`src/rtl/irq_sequencer_if.sv`:
```
// irq_sequencer_if: request, register-write, pipeline-control and dispatch signals of the sequencer
// Latency: none (wires only)
// Backpressure: pipe_empty from the pipeline holds the sequencer in its drain wait
interface irq_sequencer_if #(
   parameter int NUM_IRQ = 8
);
   logic [NUM_IRQ-1:0] irq;
   logic               gie_we;
   logic               gie_wdata;
   logic               mask_we;
   logic [NUM_IRQ-1:0] mask_wdata;
   logic               pipe_empty;
   logic [31:0]        resume_pc;
   logic               rti;
   logic               stall;
   logic               flush;
   logic               ilr_we;
   logic [31:0]        ilr_wdata;
   logic               vec_valid;
   logic [31:0]        vec_pc;
   logic               in_isr;
   logic [4:0]         irq_id;
   logic [NUM_IRQ-1:0] pending;

   // pipeline / register-file side
   modport master (
      output irq, gie_we, gie_wdata, mask_we, mask_wdata, pipe_empty, resume_pc, rti,
      input  stall, flush, ilr_we, ilr_wdata, vec_valid, vec_pc, in_isr, irq_id, pending
   );

   // sequencer side
   modport slave (
      input  irq, gie_we, gie_wdata, mask_we, mask_wdata, pipe_empty, resume_pc, rti,
      output stall, flush, ilr_we, ilr_wdata, vec_valid, vec_pc, in_isr, irq_id, pending
   );
endinterface

```
`src/rtl/irq_sequencer.sv`:
```
// irq_sequencer: synchronise/latch IRQ lines, dispatch highest-priority enabled one (IRQ_EDGE_EN = edge-triggered pending)
// Latency: irq->pending 2 cycles (+1 edge mode); pending->stall +1, ILR write +2, vector +3, handler +4
// Backpressure: waits in DRAIN while pipe_empty is low; abandons the dispatch if the request disappears
module irq_sequencer #(
   parameter int          NUM_IRQ    = 8,
   parameter logic [31:0] VEC_BASE   = 32'h0000_0100,
   parameter logic [31:0] VEC_STRIDE = 32'h0000_0010
) (
   input logic            clk,
   input logic            rst_n,
   irq_sequencer_if.slave bus
);

   typedef enum logic [2:0] {IDLE, DRAIN, SAVE, VECTOR, ISR} state_t;

   state_t             state;
   logic [NUM_IRQ-1:0] sync1, sirq;
   logic [NUM_IRQ-1:0] set_vec, pending_q, pending_set, mask_q, mask_nxt, req;
   logic               gie_q, gie_nxt, req_go, req_go_nxt;
   logic [4:0]         sel, irq_id_q;
   logic               stall_q, flush_q, ilr_we_q, vec_valid_q, in_isr_q;
   logic [31:0]        vec_pc_q;

   // two-flop synchroniser for the asynchronous request lines
   always_ff @(posedge clk or negedge rst_n) begin
      if (!rst_n) begin
         sync1 <= '0;
         sirq  <= '0;
      end else begin
         sync1 <= bus.irq;
         sirq  <= sync1;
      end
   end

`ifdef IRQ_EDGE_EN
   logic [NUM_IRQ-1:0] sirq_d, edge_q;

   // registered rising-edge detect: a held-high line yields a single set pulse
   always_ff @(posedge clk or negedge rst_n) begin
      if (!rst_n) begin
         sirq_d <= '0;
         edge_q <= '0;
      end else begin
         sirq_d <= sirq;
         edge_q <= sirq & ~sirq_d;
      end
   end

   assign set_vec = edge_q;
`else
   assign set_vec = sirq;
`endif

   // request qualification, next-cycle register values and priority pick (index 0 wins)
   always_comb begin
      pending_set = pending_q | set_vec;
      mask_nxt    = bus.mask_we ? bus.mask_wdata : mask_q;
      gie_nxt     = bus.gie_we ? bus.gie_wdata : gie_q;
      req         = pending_q & mask_q;
      req_go      = gie_q & (|req);
      // what req_go will be next cycle: lets the SAVE-cycle ILR strobe be a plain register
      req_go_nxt  = gie_nxt & (|(pending_set & mask_nxt));
      sel         = '0;
      for (int i = NUM_IRQ - 1; i >= 0; i--) begin
         if (req[i]) sel = 5'(i);
      end
   end

   // dispatch FSM with registered outputs; also owns gie, mask and pending
   always_ff @(posedge clk or negedge rst_n) begin
      if (!rst_n) begin
         state       <= IDLE;
         gie_q       <= 1'b0;
         mask_q      <= '0;
         pending_q   <= '0;
         stall_q     <= 1'b0;
         flush_q     <= 1'b0;
         ilr_we_q    <= 1'b0;
         vec_valid_q <= 1'b0;
         vec_pc_q    <= '0;
         in_isr_q    <= 1'b0;
         irq_id_q    <= '0;
      end else begin
         mask_q      <= mask_nxt;
         gie_q       <= gie_nxt;
         pending_q   <= pending_set;
         ilr_we_q    <= 1'b0;
         flush_q     <= 1'b0;
         vec_valid_q <= 1'b0;
         case (state)
            IDLE: begin
               if (req_go) begin
                  state   <= DRAIN;
                  stall_q <= 1'b1;
               end
            end
            DRAIN: begin
               if (!req_go) begin
                  state   <= IDLE;
                  stall_q <= 1'b0;
               end else if (bus.pipe_empty) begin
                  state    <= SAVE;
                  ilr_we_q <= req_go_nxt;
               end
            end
            SAVE: begin
               if (req_go) begin
                  state       <= VECTOR;
                  irq_id_q    <= sel;
                  // the dispatch clear beats a same-cycle set; a held level line re-pends next cycle
                  pending_q   <= pending_set & ~(NUM_IRQ'(1) << sel);
                  // hardware disable wins over a coincident software GIE write: no nesting
                  gie_q       <= 1'b0;
                  flush_q     <= 1'b1;
                  vec_valid_q <= 1'b1;
                  vec_pc_q    <= VEC_BASE + 32'(sel) * VEC_STRIDE;
               end else begin
                  state   <= IDLE;
                  stall_q <= 1'b0;
               end
            end
            VECTOR: begin
               state    <= ISR;
               stall_q  <= 1'b0;
               vec_pc_q <= '0;
               in_isr_q <= 1'b1;
            end
            ISR: begin
               if (bus.rti) begin
                  state    <= IDLE;
                  in_isr_q <= 1'b0;
                  irq_id_q <= '0;
                  gie_q    <= bus.gie_we ? bus.gie_wdata : 1'b1;
               end
            end
            default: state <= IDLE;
         endcase
      end
   end

   assign bus.stall     = stall_q;
   assign bus.flush     = flush_q;
   assign bus.ilr_we    = ilr_we_q;
   assign bus.ilr_wdata = ilr_we_q ? bus.resume_pc : '0;
   assign bus.vec_valid = vec_valid_q;
   assign bus.vec_pc    = vec_pc_q;
   assign bus.in_isr    = in_isr_q;
   assign bus.irq_id    = irq_id_q;
   assign bus.pending   = pending_q;

endmodule

```
`src/flat_wrapper.sv`:
```
// flat-port wrapper written by rule: the top's interface ports become plain ports
module irq_sequencer_flat 
#(
   parameter int          NUM_IRQ    = 8,
   parameter logic [31:0] VEC_BASE   = 32'h0000_0100,
   parameter logic [31:0] VEC_STRIDE = 32'h0000_0010
)
  (clk, rst_n, bus_irq, bus_gie_we, bus_gie_wdata, bus_mask_we, bus_mask_wdata, bus_pipe_empty, bus_resume_pc, bus_rti, bus_stall, bus_flush, bus_ilr_we, bus_ilr_wdata, bus_vec_valid, bus_vec_pc, bus_in_isr, bus_irq_id, bus_pending);
  irq_sequencer_if #(.NUM_IRQ(NUM_IRQ)) bus_i ();
  input logic clk;
  input logic rst_n;
  input wire logic [$bits(bus_i.irq)-1:0] bus_irq;
  input wire logic [$bits(bus_i.gie_we)-1:0] bus_gie_we;
  input wire logic [$bits(bus_i.gie_wdata)-1:0] bus_gie_wdata;
  input wire logic [$bits(bus_i.mask_we)-1:0] bus_mask_we;
  input wire logic [$bits(bus_i.mask_wdata)-1:0] bus_mask_wdata;
  input wire logic [$bits(bus_i.pipe_empty)-1:0] bus_pipe_empty;
  input wire logic [$bits(bus_i.resume_pc)-1:0] bus_resume_pc;
  input wire logic [$bits(bus_i.rti)-1:0] bus_rti;
  output wire logic [$bits(bus_i.stall)-1:0] bus_stall;
  output wire logic [$bits(bus_i.flush)-1:0] bus_flush;
  output wire logic [$bits(bus_i.ilr_we)-1:0] bus_ilr_we;
  output wire logic [$bits(bus_i.ilr_wdata)-1:0] bus_ilr_wdata;
  output wire logic [$bits(bus_i.vec_valid)-1:0] bus_vec_valid;
  output wire logic [$bits(bus_i.vec_pc)-1:0] bus_vec_pc;
  output wire logic [$bits(bus_i.in_isr)-1:0] bus_in_isr;
  output wire logic [$bits(bus_i.irq_id)-1:0] bus_irq_id;
  output wire logic [$bits(bus_i.pending)-1:0] bus_pending;
  assign bus_i.irq = bus_irq;
  assign bus_i.gie_we = bus_gie_we;
  assign bus_i.gie_wdata = bus_gie_wdata;
  assign bus_i.mask_we = bus_mask_we;
  assign bus_i.mask_wdata = bus_mask_wdata;
  assign bus_i.pipe_empty = bus_pipe_empty;
  assign bus_i.resume_pc = bus_resume_pc;
  assign bus_i.rti = bus_rti;
  assign bus_stall = bus_i.stall;
  assign bus_flush = bus_i.flush;
  assign bus_ilr_we = bus_i.ilr_we;
  assign bus_ilr_wdata = bus_i.ilr_wdata;
  assign bus_vec_valid = bus_i.vec_valid;
  assign bus_vec_pc = bus_i.vec_pc;
  assign bus_in_isr = bus_i.in_isr;
  assign bus_irq_id = bus_i.irq_id;
  assign bus_pending = bus_i.pending;
  irq_sequencer #(.NUM_IRQ(NUM_IRQ), .VEC_BASE(VEC_BASE), .VEC_STRIDE(VEC_STRIDE)) u_core (.clk(clk), .rst_n(rst_n), .bus(bus_i));
endmodule
```
`config.mk`:
```
export PLATFORM = ihp-sg13g2
export DESIGN_NAME = irq_sequencer_flat
export DESIGN_NICKNAME = d
export VERILOG_FILES = /design/src/rtl/irq_sequencer_if.sv /design/src/rtl/irq_sequencer.sv /design/src/flat_wrapper.sv
export SDC_FILE = /design/constraint.sdc
export NUM_CORES = 1
export LEC_CHECK = 0
export BUFFER_PORTS_ARGS = -buffer_cell sg13g2_buf_2
export CORE_MARGIN = 35
export CORE_UTILIZATION = 46
export DETAILED_ROUTE_END_ITERATION = 6
export GPL_TIMING_DRIVEN = 0
export PLACE_DENSITY = 0.88
export SLEW_MARGIN = 20
export SYNTH_ARGS = -nofsm -noshare
export SYNTH_HDL_FRONTEND = slang
export SYNTH_SLANG_ARGS = --single-unit
```
`constraint.sdc`:
```
create_clock -name clk -period 1 [get_ports clk]
set_input_delay 0.15 -clock clk [delete_from_list [all_inputs] [get_ports clk]]
set_output_delay 0.15 -clock clk [all_outputs]
set_load 0.1 [all_outputs]
```
==> results of run 1 <==
[path summary, 6_finish.rpt]
check | startpoint | to | cells past startpoint
max | u_core.bus.ilr_we | bus_ilr_wdata[11] | 4
min | bus_gie_wdata | u_core.gie_q | 3
max reg2reg | u_core.mask_q[2] | u_core.bus.irq_id[0] | 6
min reg2reg | u_core.sync1[2] | u_core.set_vec[2] | 0
max in group asynchronous | rst_n | u_core.mask_q[4] | 4
min in group asynchronous | rst_n | u_core.set_vec[2] | 1
[registers in the layout (all words and copies together), names as in the netlist]
register            cells
u_core.bus.stall        1
u_core.bus.vec_pc       4
u_core.bus.irq_id       3
u_core.bus.pending      8
u_core.set_vec          8
u_core.bus.flush        1
u_core.sync1            8
u_core.state            3
u_core.bus.in_isr       1
u_core.bus.ilr_we       1
u_core.gie_q            1
u_core.mask_q           8
[synthesized netlist by cell type]
library cell | count | share of area [%]
a21o_1 | 6 | 1.9
a21oi_1 | 15 | 3.3
a221oi_1 | 1 | 0.35
a22oi_1 | 5 | 1.3
and2_1 | 41 | 9.1
and4_1 | 3 | 1.1
buf_1 | 37 | 6.6
buf_2 | 1 | 0.22
dfrbpq_1 | 47 | 56
inv_1 | 5 | 0.67
mux2_1 | 8 | 3.5
nand2_1 | 10 | 1.8
nand2b_1 | 9 | 2.0
nand3_1 | 2 | 0.44
nand3b_1 | 4 | 1.2
nand4_1 | 2 | 0.53
nor2_1 | 16 | 2.8
nor2b_1 | 5 | 1.1
nor3_1 | 2 | 0.44
nor4_1 | 1 | 0.27
o21ai_1 | 18 | 4.0
or2_1 | 1 | 0.22
or3_1 | 1 | 0.31
or4_1 | 1 | 0.35
tielo | 1 | 0.18
[report_power, final]
group	switching (µW)	internal, µW
clock	425	401
combinational	958	378
sequential	71.8	2690
total	1450	3470
[per-layer routing]
layer / wire length, µm / share of wire (%)
Metal3: 7470 / 50
Metal4: 477 / 3.2
Metal2: 7060 / 47
Metal5: 0 / 0
[layout make-up]
| cell class | count | area [µm²] |
|---|---|---|
| timing repair buffer | 145 | 2030 |
| fill | 322 | 1860 |
| tie | 30 | 218 |
| clock buffer | 15 | 174 |
| multi-input combinational | 151 | 1570 |
| clock inverter | 1 | 5.44 |
| sequential | 47 | 2330 |
| inverter | 5 | 27.2 |
| buffer | 37 | 327 |
[what timing repair did]
action,in CTS,in global routing
gates cloned,0,0
setup buffers,9,12
resized for setup,79,20
hold buffers,8,0
endpoints found under the setup margin,48,52
pin swaps,7,8
hold endpoints to repair,8,0
[per-stage QoR]
stage / cell area, µm² / power, µW / setup TNS (ps) / hold WS (ps)
detailed placement: 5440 / 3960 / -3350 / 184
finish: 6680 / 4920 / -383 / 101
global placement: 5360 / 3930 / -1080 / 184
global route: 6680 / 5080 / -2080 / 85.0
CTS: 6420 / 4850 / -285 / 94.1
floorplan: 4400 / 3680 / -425 / 182
[cells by family after synthesis]
kind of cell | after synthesis | synth area share (%)
DFF | 47 | 56.3
and+or+nand+nor | 98 | 21.7
buffers and inverters | 43 | 7.45
other | 1 | 0.177
muxes | 8 | 3.55
AOI/OAI and AO/OA | 45 | 10.9
[worst max-delay path: cells and delay by family, from the launching register on]
family / cells / cell delay, ps
and+or+nand+nor: 1 / 120
buffers and inverters: 3 / 300
DFF: 1 / 250
==> key figures, run 1 <==
Route
  • DR pass1 iterations: 5
  • DRC marker count from the first detailed-route iteration: 136
  • Final ANT Viol Nets: 0
  • Vias per inst: 5.45
  • Via count: 2348
  • Routed length per instance: 34.8 µm
  • # DRC: 0
  • Total wire length: 15.0 mm

Global routing
  • GRT Total Usage: 6.76%
  • Grt total ovfl: 0
  • Grt Metal4 use: 0.200%
  • Most Crowded Layer GR: Metal2
  • Metal2 Resource Use GR: 14.7%
  • Global-route wire length before repair: 19.0 mm
  • Vias in the first global route: 2239
  • Largest net degree at the start of global routing: 9
  • Metal3 GRT Util: 12.3%
  • Initial antenna violation count: 0

Placement
  • # port buffers: 105
  • RePlAce Congestion: 0.635
  • Setup slack after placement: -210 ps
  • Dpl hpwl: 10.8 mm
  • Inst Count DP: 387

Synthesis
  • YS warnings: 1
  • Seq cells post-synth: 47
  • Syn Area/Cell: 16.9 µm²
  • Synth cell types: 25
  • Synth Instances: 242
  • Mapped Area: 0.00409 mm²
  • Post-synthesis sequential area ratio: 56.3%

STA
  • RSZ-0062 raised after global routing: true
  • Fin crit share: 103%
  • PnR worst setup slack: -33.8 ps
  • Max frequency: 967 MHz
  • Final Hold Fails: 0
  • Min cycle time layout: 1030 ps
  • Final Setup Violations: 29
  • Skew final: 6.13 ps
  • Slew Limit Fails: 0
  • Max-fanout violation count: 0
  • Slew Limit Headroom: 88.7%
  • Slew at the pin closest to its max-slew limit: 283 ps

Cells and area
  • Share of layout cells above drive strength 1: 41.5%
  • Final Non-Filler Cells: 431
  • Most common cell after layout, fill and taps aside: buf_2
  • Post-layout util: 78.3%
  • ANT cells: 0
  • Nets@finish: 481
  • Commonest cells after routing, fill and taps aside: buf_2, buf_1, and2_2, buf_8, dfrbpq_1
  • Area Growth Syn to Fin: 63.2%

Setup path
  • Critical Path AT: 880 ps
  • Crit path max fanout: 8
  • CP max stage delay: 250 ps
  • CP max-delay cell: dfrbpq_2
  • Most frequent CP cell: buf_8
  • Setup CP Type: flip-flop to output port
  • Crit-path cells: buf_8, buf_16, and2_2, buf_8
  • Crit start category: flip-flop
  • CP required: 850 ps
  • CP Capture Type: output port
  • Worst reg2reg setup slack: -30 ps

Clock network
  • Worst-skew pair later-pin latency: 230 ps
  • Clock transition at path regs: 50 ps
  • Clk sinks: 47
  • CTS max path bufs: 2
  • H-tree levels: 3
  • Clk Tree Root Cell: buf_4
  • Inserted Clock Buffers: 9
  • TritonCTS clock tree: done

Status
  • Status: complete, but fails checks
  • Violated checks: setup timing

Flow run
  • # Max-Cap Violations: 0

Power
  • PwrDens: 737 mW/mm²
  • Pleak: 0.194 µW
  • Maximum VDD drop: 0.00792 V

Min path
  • Worst Hold Class: input pin to flip-flop

Floorplan
  • DIE WIDTH: 164 µm
  • Ports: 137
  • Initial Utilization: 47.9%
  • Die height: 164 µm
  • Cell Rows: 24
  • Core Region: 0.00853 mm²
  • Die Area: 0.0270 mm²
  • Tap Cells: 0
(Power assumes the default switching activity.)
==> run 2: changes to the inputs <==
--- a/config.mk
+++ b/config.mk
@@ -15,3 +15,4 @@
 export SYNTH_ARGS = -nofsm -noshare
 export SYNTH_HDL_FRONTEND = slang
 export SYNTH_SLANG_ARGS = --single-unit
+export TNS_END_PERCENT = 5
==> key figures, run 2 (synthesis gave the netlist of run 1 again) <==
STA
  • TNS Setup: -611 ps
  • Fin crit share: 105%
  • Skew final: 10.8 ps
  • Min cycle time layout: 1050 ps
  • Final Hold Fails: 0
  • Slew Limit Fails: 0
  • Slew Limit Headroom: 88.8%
  • Final Setup Violations: 26
  • Max-fanout violation count: 0
  • Max frequency: 950 MHz
  • Slew at the pin closest to its max-slew limit: 281 ps
  • RSZ-0062 raised after global routing: true
  • PnR worst setup slack: -52.2 ps

Setup path
  • Crit path max fanout: 8
  • Crit start category: flip-flop
  • CP Capture Type: output port
  • Setup CP Type: flip-flop to output port
  • R2r worst-path depth: 6
  • CP required: 850 ps
  • Critical Path AT: 900 ps

Route
  • Total wire length: 15.4 mm
  • # DRC: 0
  • DRC marker count from the first detailed-route iteration: 130
  • Final ANT Viol Nets: 0
  • DR pass1 iterations: 4
  • Routed length per instance: 35.9 µm
  • Via count: 2455
  • Vias per inst: 5.72

Cells and area
  • Most common cell after layout, fill and taps aside: buf_2
  • Nets@finish: 479
  • ANT cells: 0
  • Area Growth Syn to Fin: 62.9%
  • Post-layout util: 78.1%
  • Cell area after layout: 0.00667 mm²
  • Commonest cells after routing, fill and taps aside: buf_2, buf_1, and2_2, tielo, dfrbpq_1
  • Share of layout cells above drive strength 1: 42.4%

Clock network
  • Worst-skew pair later-pin latency: 240 ps
  • Inserted Clock Buffers: 9
  • CTS max path bufs: 2
  • TritonCTS clock tree: done
  • Clk Tree Root Cell: buf_4
  • Clock transition at path regs: 50 ps
  • Clk sinks: 47
  • H-tree levels: 3

Placement
  • DP Area: 0.00542 mm²
  • # port buffers: 105
  • RePlAce Congestion: 0.643
  • Dpl hpwl: 10.7 mm
  • Setup slack after placement: -189 ps

Floorplan
  • Ports: 137
  • Core Region: 0.00853 mm²
  • DIE WIDTH: 164 µm
  • Die height: 164 µm
  • Tap Cells: 0
  • Die Area: 0.0270 mm²
  • Cell Rows: 24
  • Initial Utilization: 47.9%

Status
  • Status: complete, but fails checks
  • Violated checks: setup timing

Power
  • PwrDens: 739 mW/mm²
  • Part of the power in registers: 56.1%
  • Pleak: 0.196 µW
  • Switching Share: 29.7%
  • Power, Total: 4930 µW
  • Clock power share: 16.8%
  • Net Switching: 1460 µW
  • Comb power frac: 27.1%
  • Int Pwr: 3460 µW
  • Maximum VDD drop: 0.00659 V

Global routing
  • Grt total ovfl: 0
  • Metal2 Resource Use GR: 15.7%
  • Grt Metal4 use: 0%
  • Metal3 GRT Util: 11.7%
  • Initial antenna violation count: 0
  • Most Crowded Layer GR: Metal2
  • Vias in the first global route: 2242
  • GRT Total Usage: 6.78%
  • Largest net degree at the start of global routing: 9
  • Global-route wire length before repair: 18.8 mm

Flow run
  • # Max-Cap Violations: 0

Min path
  • Hold Path Stages: 3
  • Worst Hold Class: input pin to flip-flop
run 2: layer usage:
| layer | wire (µm) | vias to the layer above |
|---|---|---|
| Metal5 | 0 | - |
| Metal4 | 428 | 0 |
| Metal3 | 7380 | 80 |
| Metal2 | 7610 | 1216 |
| Metal1 | - | 1159 |
run 2: timing repair:
action / 4_1_cts / 5_1_grt
endpoints found under the setup margin: 48 / 50
setup buffers: 5 / 14
pin swaps: 5 / 12
hold buffers: 8 / 0
gates resized for setup: 77 / 28
endpoints found under the hold margin: 8 / 0
run 2: cell type report:
cell class              instances  area [µm²]
clock buffers                  15         174
clock inverters                 1        5.44
multi-input cells             151        1570
tie cells                      30         218
inverters                       5        27.2
flip-flops and latches         47        2340
plain buffers                  37         327
repair buffers                143        2010
fillers                       315        1870
run 2: power groups by stage:
stage                     Combinational, µW  Sequential (µW)  Clock (µW)
after floorplan                         558             3120           0
after global placement                 1160             2770           0
after detailed placement               1180             2780           0
after CTS                              1250             2750         838
after global routing                   1390             2770         904
final                                  1340             2760         829
run 2: through the flow:
step                instances  hold WS [ps]
floorplan                 271           182
detailed placement        387           184
CTS                       415          92.8
global route              429          87.2
finish                    429          92.4
global placement          376           184
run 2: final timing paths:
path / start / endpoint / slack, ps
max in group asynchronous: rst_n / u_core.sync1[5] / 100
min: bus_gie_wdata / u_core.gie_q / 90
min reg2reg: u_core.sync1[3] / u_core.set_vec[3] / 190
min in group asynchronous: rst_n / u_core.set_vec[2] / 100
max reg2reg: u_core.state[0] / u_core.bus.ilr_we / -30
max: u_core.bus.ilr_we / bus_ilr_wdata[28] / -50
run 2: worst max-delay path, cell delays in order, from the launching register on:
cell and delay, ps:
dfrbpq_2 250, buf_8 110, buf_16 70, and2_2 130, buf_16 100
==> run 3: changes to the inputs <==
--- a/config.mk
+++ b/config.mk
@@ -6,8 +6,8 @@
 export NUM_CORES = 1
 export LEC_CHECK = 0
 export BUFFER_PORTS_ARGS = -buffer_cell sg13g2_buf_2
-export CORE_MARGIN = 35
 export CORE_UTILIZATION = 46
+export CTS_CLUSTER_SIZE = 4
 export DETAILED_ROUTE_END_ITERATION = 6
 export GPL_TIMING_DRIVEN = 0
 export PLACE_DENSITY = 0.88
==> key figures, run 3 (synthesis gave the netlist of run 1 again) <==
Setup path
  • CP max-delay cell: dfrbpq_2
  • CP required: 1110 ps
  • CP max stage delay: 210 ps
  • Crit start category: flip-flop
  • Crit path buf inv count: 0
  • Crit path max fanout: 4
  • Setup CP Type: flip-flop to flip-flop
  • CP Capture Type: flip-flop
  • Critical Path AT: 1130 ps
  • CP top delay family: simple AND/OR/NAND/NOR gates
  • Crit-path cells: a22oi_1, nand2_1, nor4_2, a21oi_1

Floorplan
  • Initial Utilization: 48.2%
  • Cell Rows: 24
  • DIE WIDTH: 129 µm
  • Die height: 129 µm
  • Ports: 137
  • Core Region: 0.00849 mm²
  • Tap Cells: 0
  • Die Area: 0.0167 mm²

Clock network
  • Worst-skew pair later-pin latency: 230 ps
  • Clk Tree Root Cell: buf_4
  • H-tree levels: 3
  • Clock transition at path regs: 50 ps
  • TritonCTS clock tree: done
  • Clk sinks: 47
  • CTS max path bufs: 2
  • Inserted Clock Buffers: 9

STA
  • Max frequency: 973 MHz
  • Fin crit share: 103%
  • Min cycle time layout: 1030 ps
  • RSZ-0062 raised after global routing: true
  • Slew Limit Headroom: 89.6%
  • Max-fanout violation count: 0
  • PnR worst setup slack: -27.5 ps
  • Final Setup Violations: 18
  • Hold slack final: 104 ps
  • Slew Limit Fails: 0
  • TNS Setup: -167 ps
  • Final Hold Fails: 0
  • Slew at the pin closest to its max-slew limit: 260 ps
  • Skew final: 8.03 ps

Cells and area
  • Post-layout util: 76.7%
  • Share of layout cells above drive strength 1: 41.6%
  • Area Growth Syn to Fin: 59.2%
  • Nets@finish: 471
  • Commonest cells after routing, fill and taps aside: buf_2, buf_1, dfrbpq_1, buf_8
  • Most common cell after layout, fill and taps aside: buf_2
  • # fillers: 327
  • ANT cells: 0

Route
  • Via count: 2298
  • DRC marker count from the first detailed-route iteration: 171
  • DR pass1 iterations: 4
  • # DRC: 0
  • Vias per inst: 5.46
  • Total wire length: 12.1 mm
  • Final ANT Viol Nets: 0
  • Routed length per instance: 28.8 µm

Placement
  • Setup slack after placement: -168 ps
  • # port buffers: 105
  • RePlAce Congestion: 0.480
  • Dpl hpwl: 8.37 mm

Global routing
  • Grt total ovfl: 0
  • Global-route wire length before repair: 15.9 mm
  • Largest net degree at the start of global routing: 9
  • Initial antenna violation count: 0
  • GRT Total Usage: 8.87%
  • Vias in the first global route: 2183

Power
  • Pleak: 0.198 µW
  • PwrDens: 746 mW/mm²
  • Maximum VDD drop: 0.0119 V

Flow run
  • # Max-Cap Violations: 0

Min path
  • Worst Hold Class: input pin to flip-flop

Status
  • Status: complete, but fails checks
  • Violated checks: setup timing
[run 3: cell count changes in the layout (fill, tap and decap cells not counted), sizes merged]
cell	delta
buf	-8
[run 3: cell type report]
class | count | area [µm²] | area share, %
plain buffers | 37 | 325 | 4.99
clock buffers | 15 | 174 | 2.67
clock inverters | 1 | 5.44 | 0.0836
inverters | 5 | 27.2 | 0.418
multi-input cells | 151 | 1570 | 24.2
flip-flops and latches | 47 | 2330 | 35.7
tie cells | 30 | 218 | 3.34
repair buffers | 135 | 1860 | 28.6
[run 3: metal layers]
| layer | vias up | routed length (µm) | track usage, % |
|---|---|---|---|
| Metal1 | 1146 | - | - |
| Metal2 | 1052 | 5820 | 22.1 |
| Metal3 | 100 | 5760 | 14.1 |
| Metal4 | 0 | 543 | 0.143 |
| Metal5 | - | 0 | 0 |
[run 3: path summary, 6_finish.rpt]
check	start	endpoint	cells past startpoint	slack, ps
min in group asynchronous	rst_n	u_core.set_vec[2]	1	120
setup reg to reg	u_core.mask_q[3]	u_core.bus.pending[4]	4	-30
setup / recovery	u_core.mask_q[3]	u_core.bus.pending[4]	4	-30
hold / removal	bus_gie_wdata	u_core.gie_q	3	100
max in group asynchronous	rst_n	u_core.sync1[2]	4	80
hold reg to reg	u_core.sync1[3]	u_core.set_vec[3]	0	200
[run 3: repair_timing]
item,4_1_cts,5_1_grt
gates resized for setup,69,26
setup buffers,2,9
endpoints found under the hold margin,6,2
endpoints found under the setup margin,47,43
hold buffers,6,2
pin swaps,3,6
[run 3: report_power, final]
group          internal, µW  switching (µW)  total [µW]
Sequential             2690            77.5        2760
Clock                   401             416         817
Combinational           357             920        1280
[run 3: through the flow]
stage / cell area [µm²] / total power [µW] / instances
5_1_grt: 6510 / 5010 / 421
3_5_place_dp: 5420 / 3950 / 387
4_1_cts: 6190 / 4810 / 410
2_1_floorplan: 4390 / 3680 / 271
3_3_place_gp: 5340 / 3920 / 376
6_report: 6510 / 4860 / 421
[run 3: worst min-delay path, stage by stage]
cell     delay [ps]
buf_2            60
nand2_1          40
a21oi_1          50
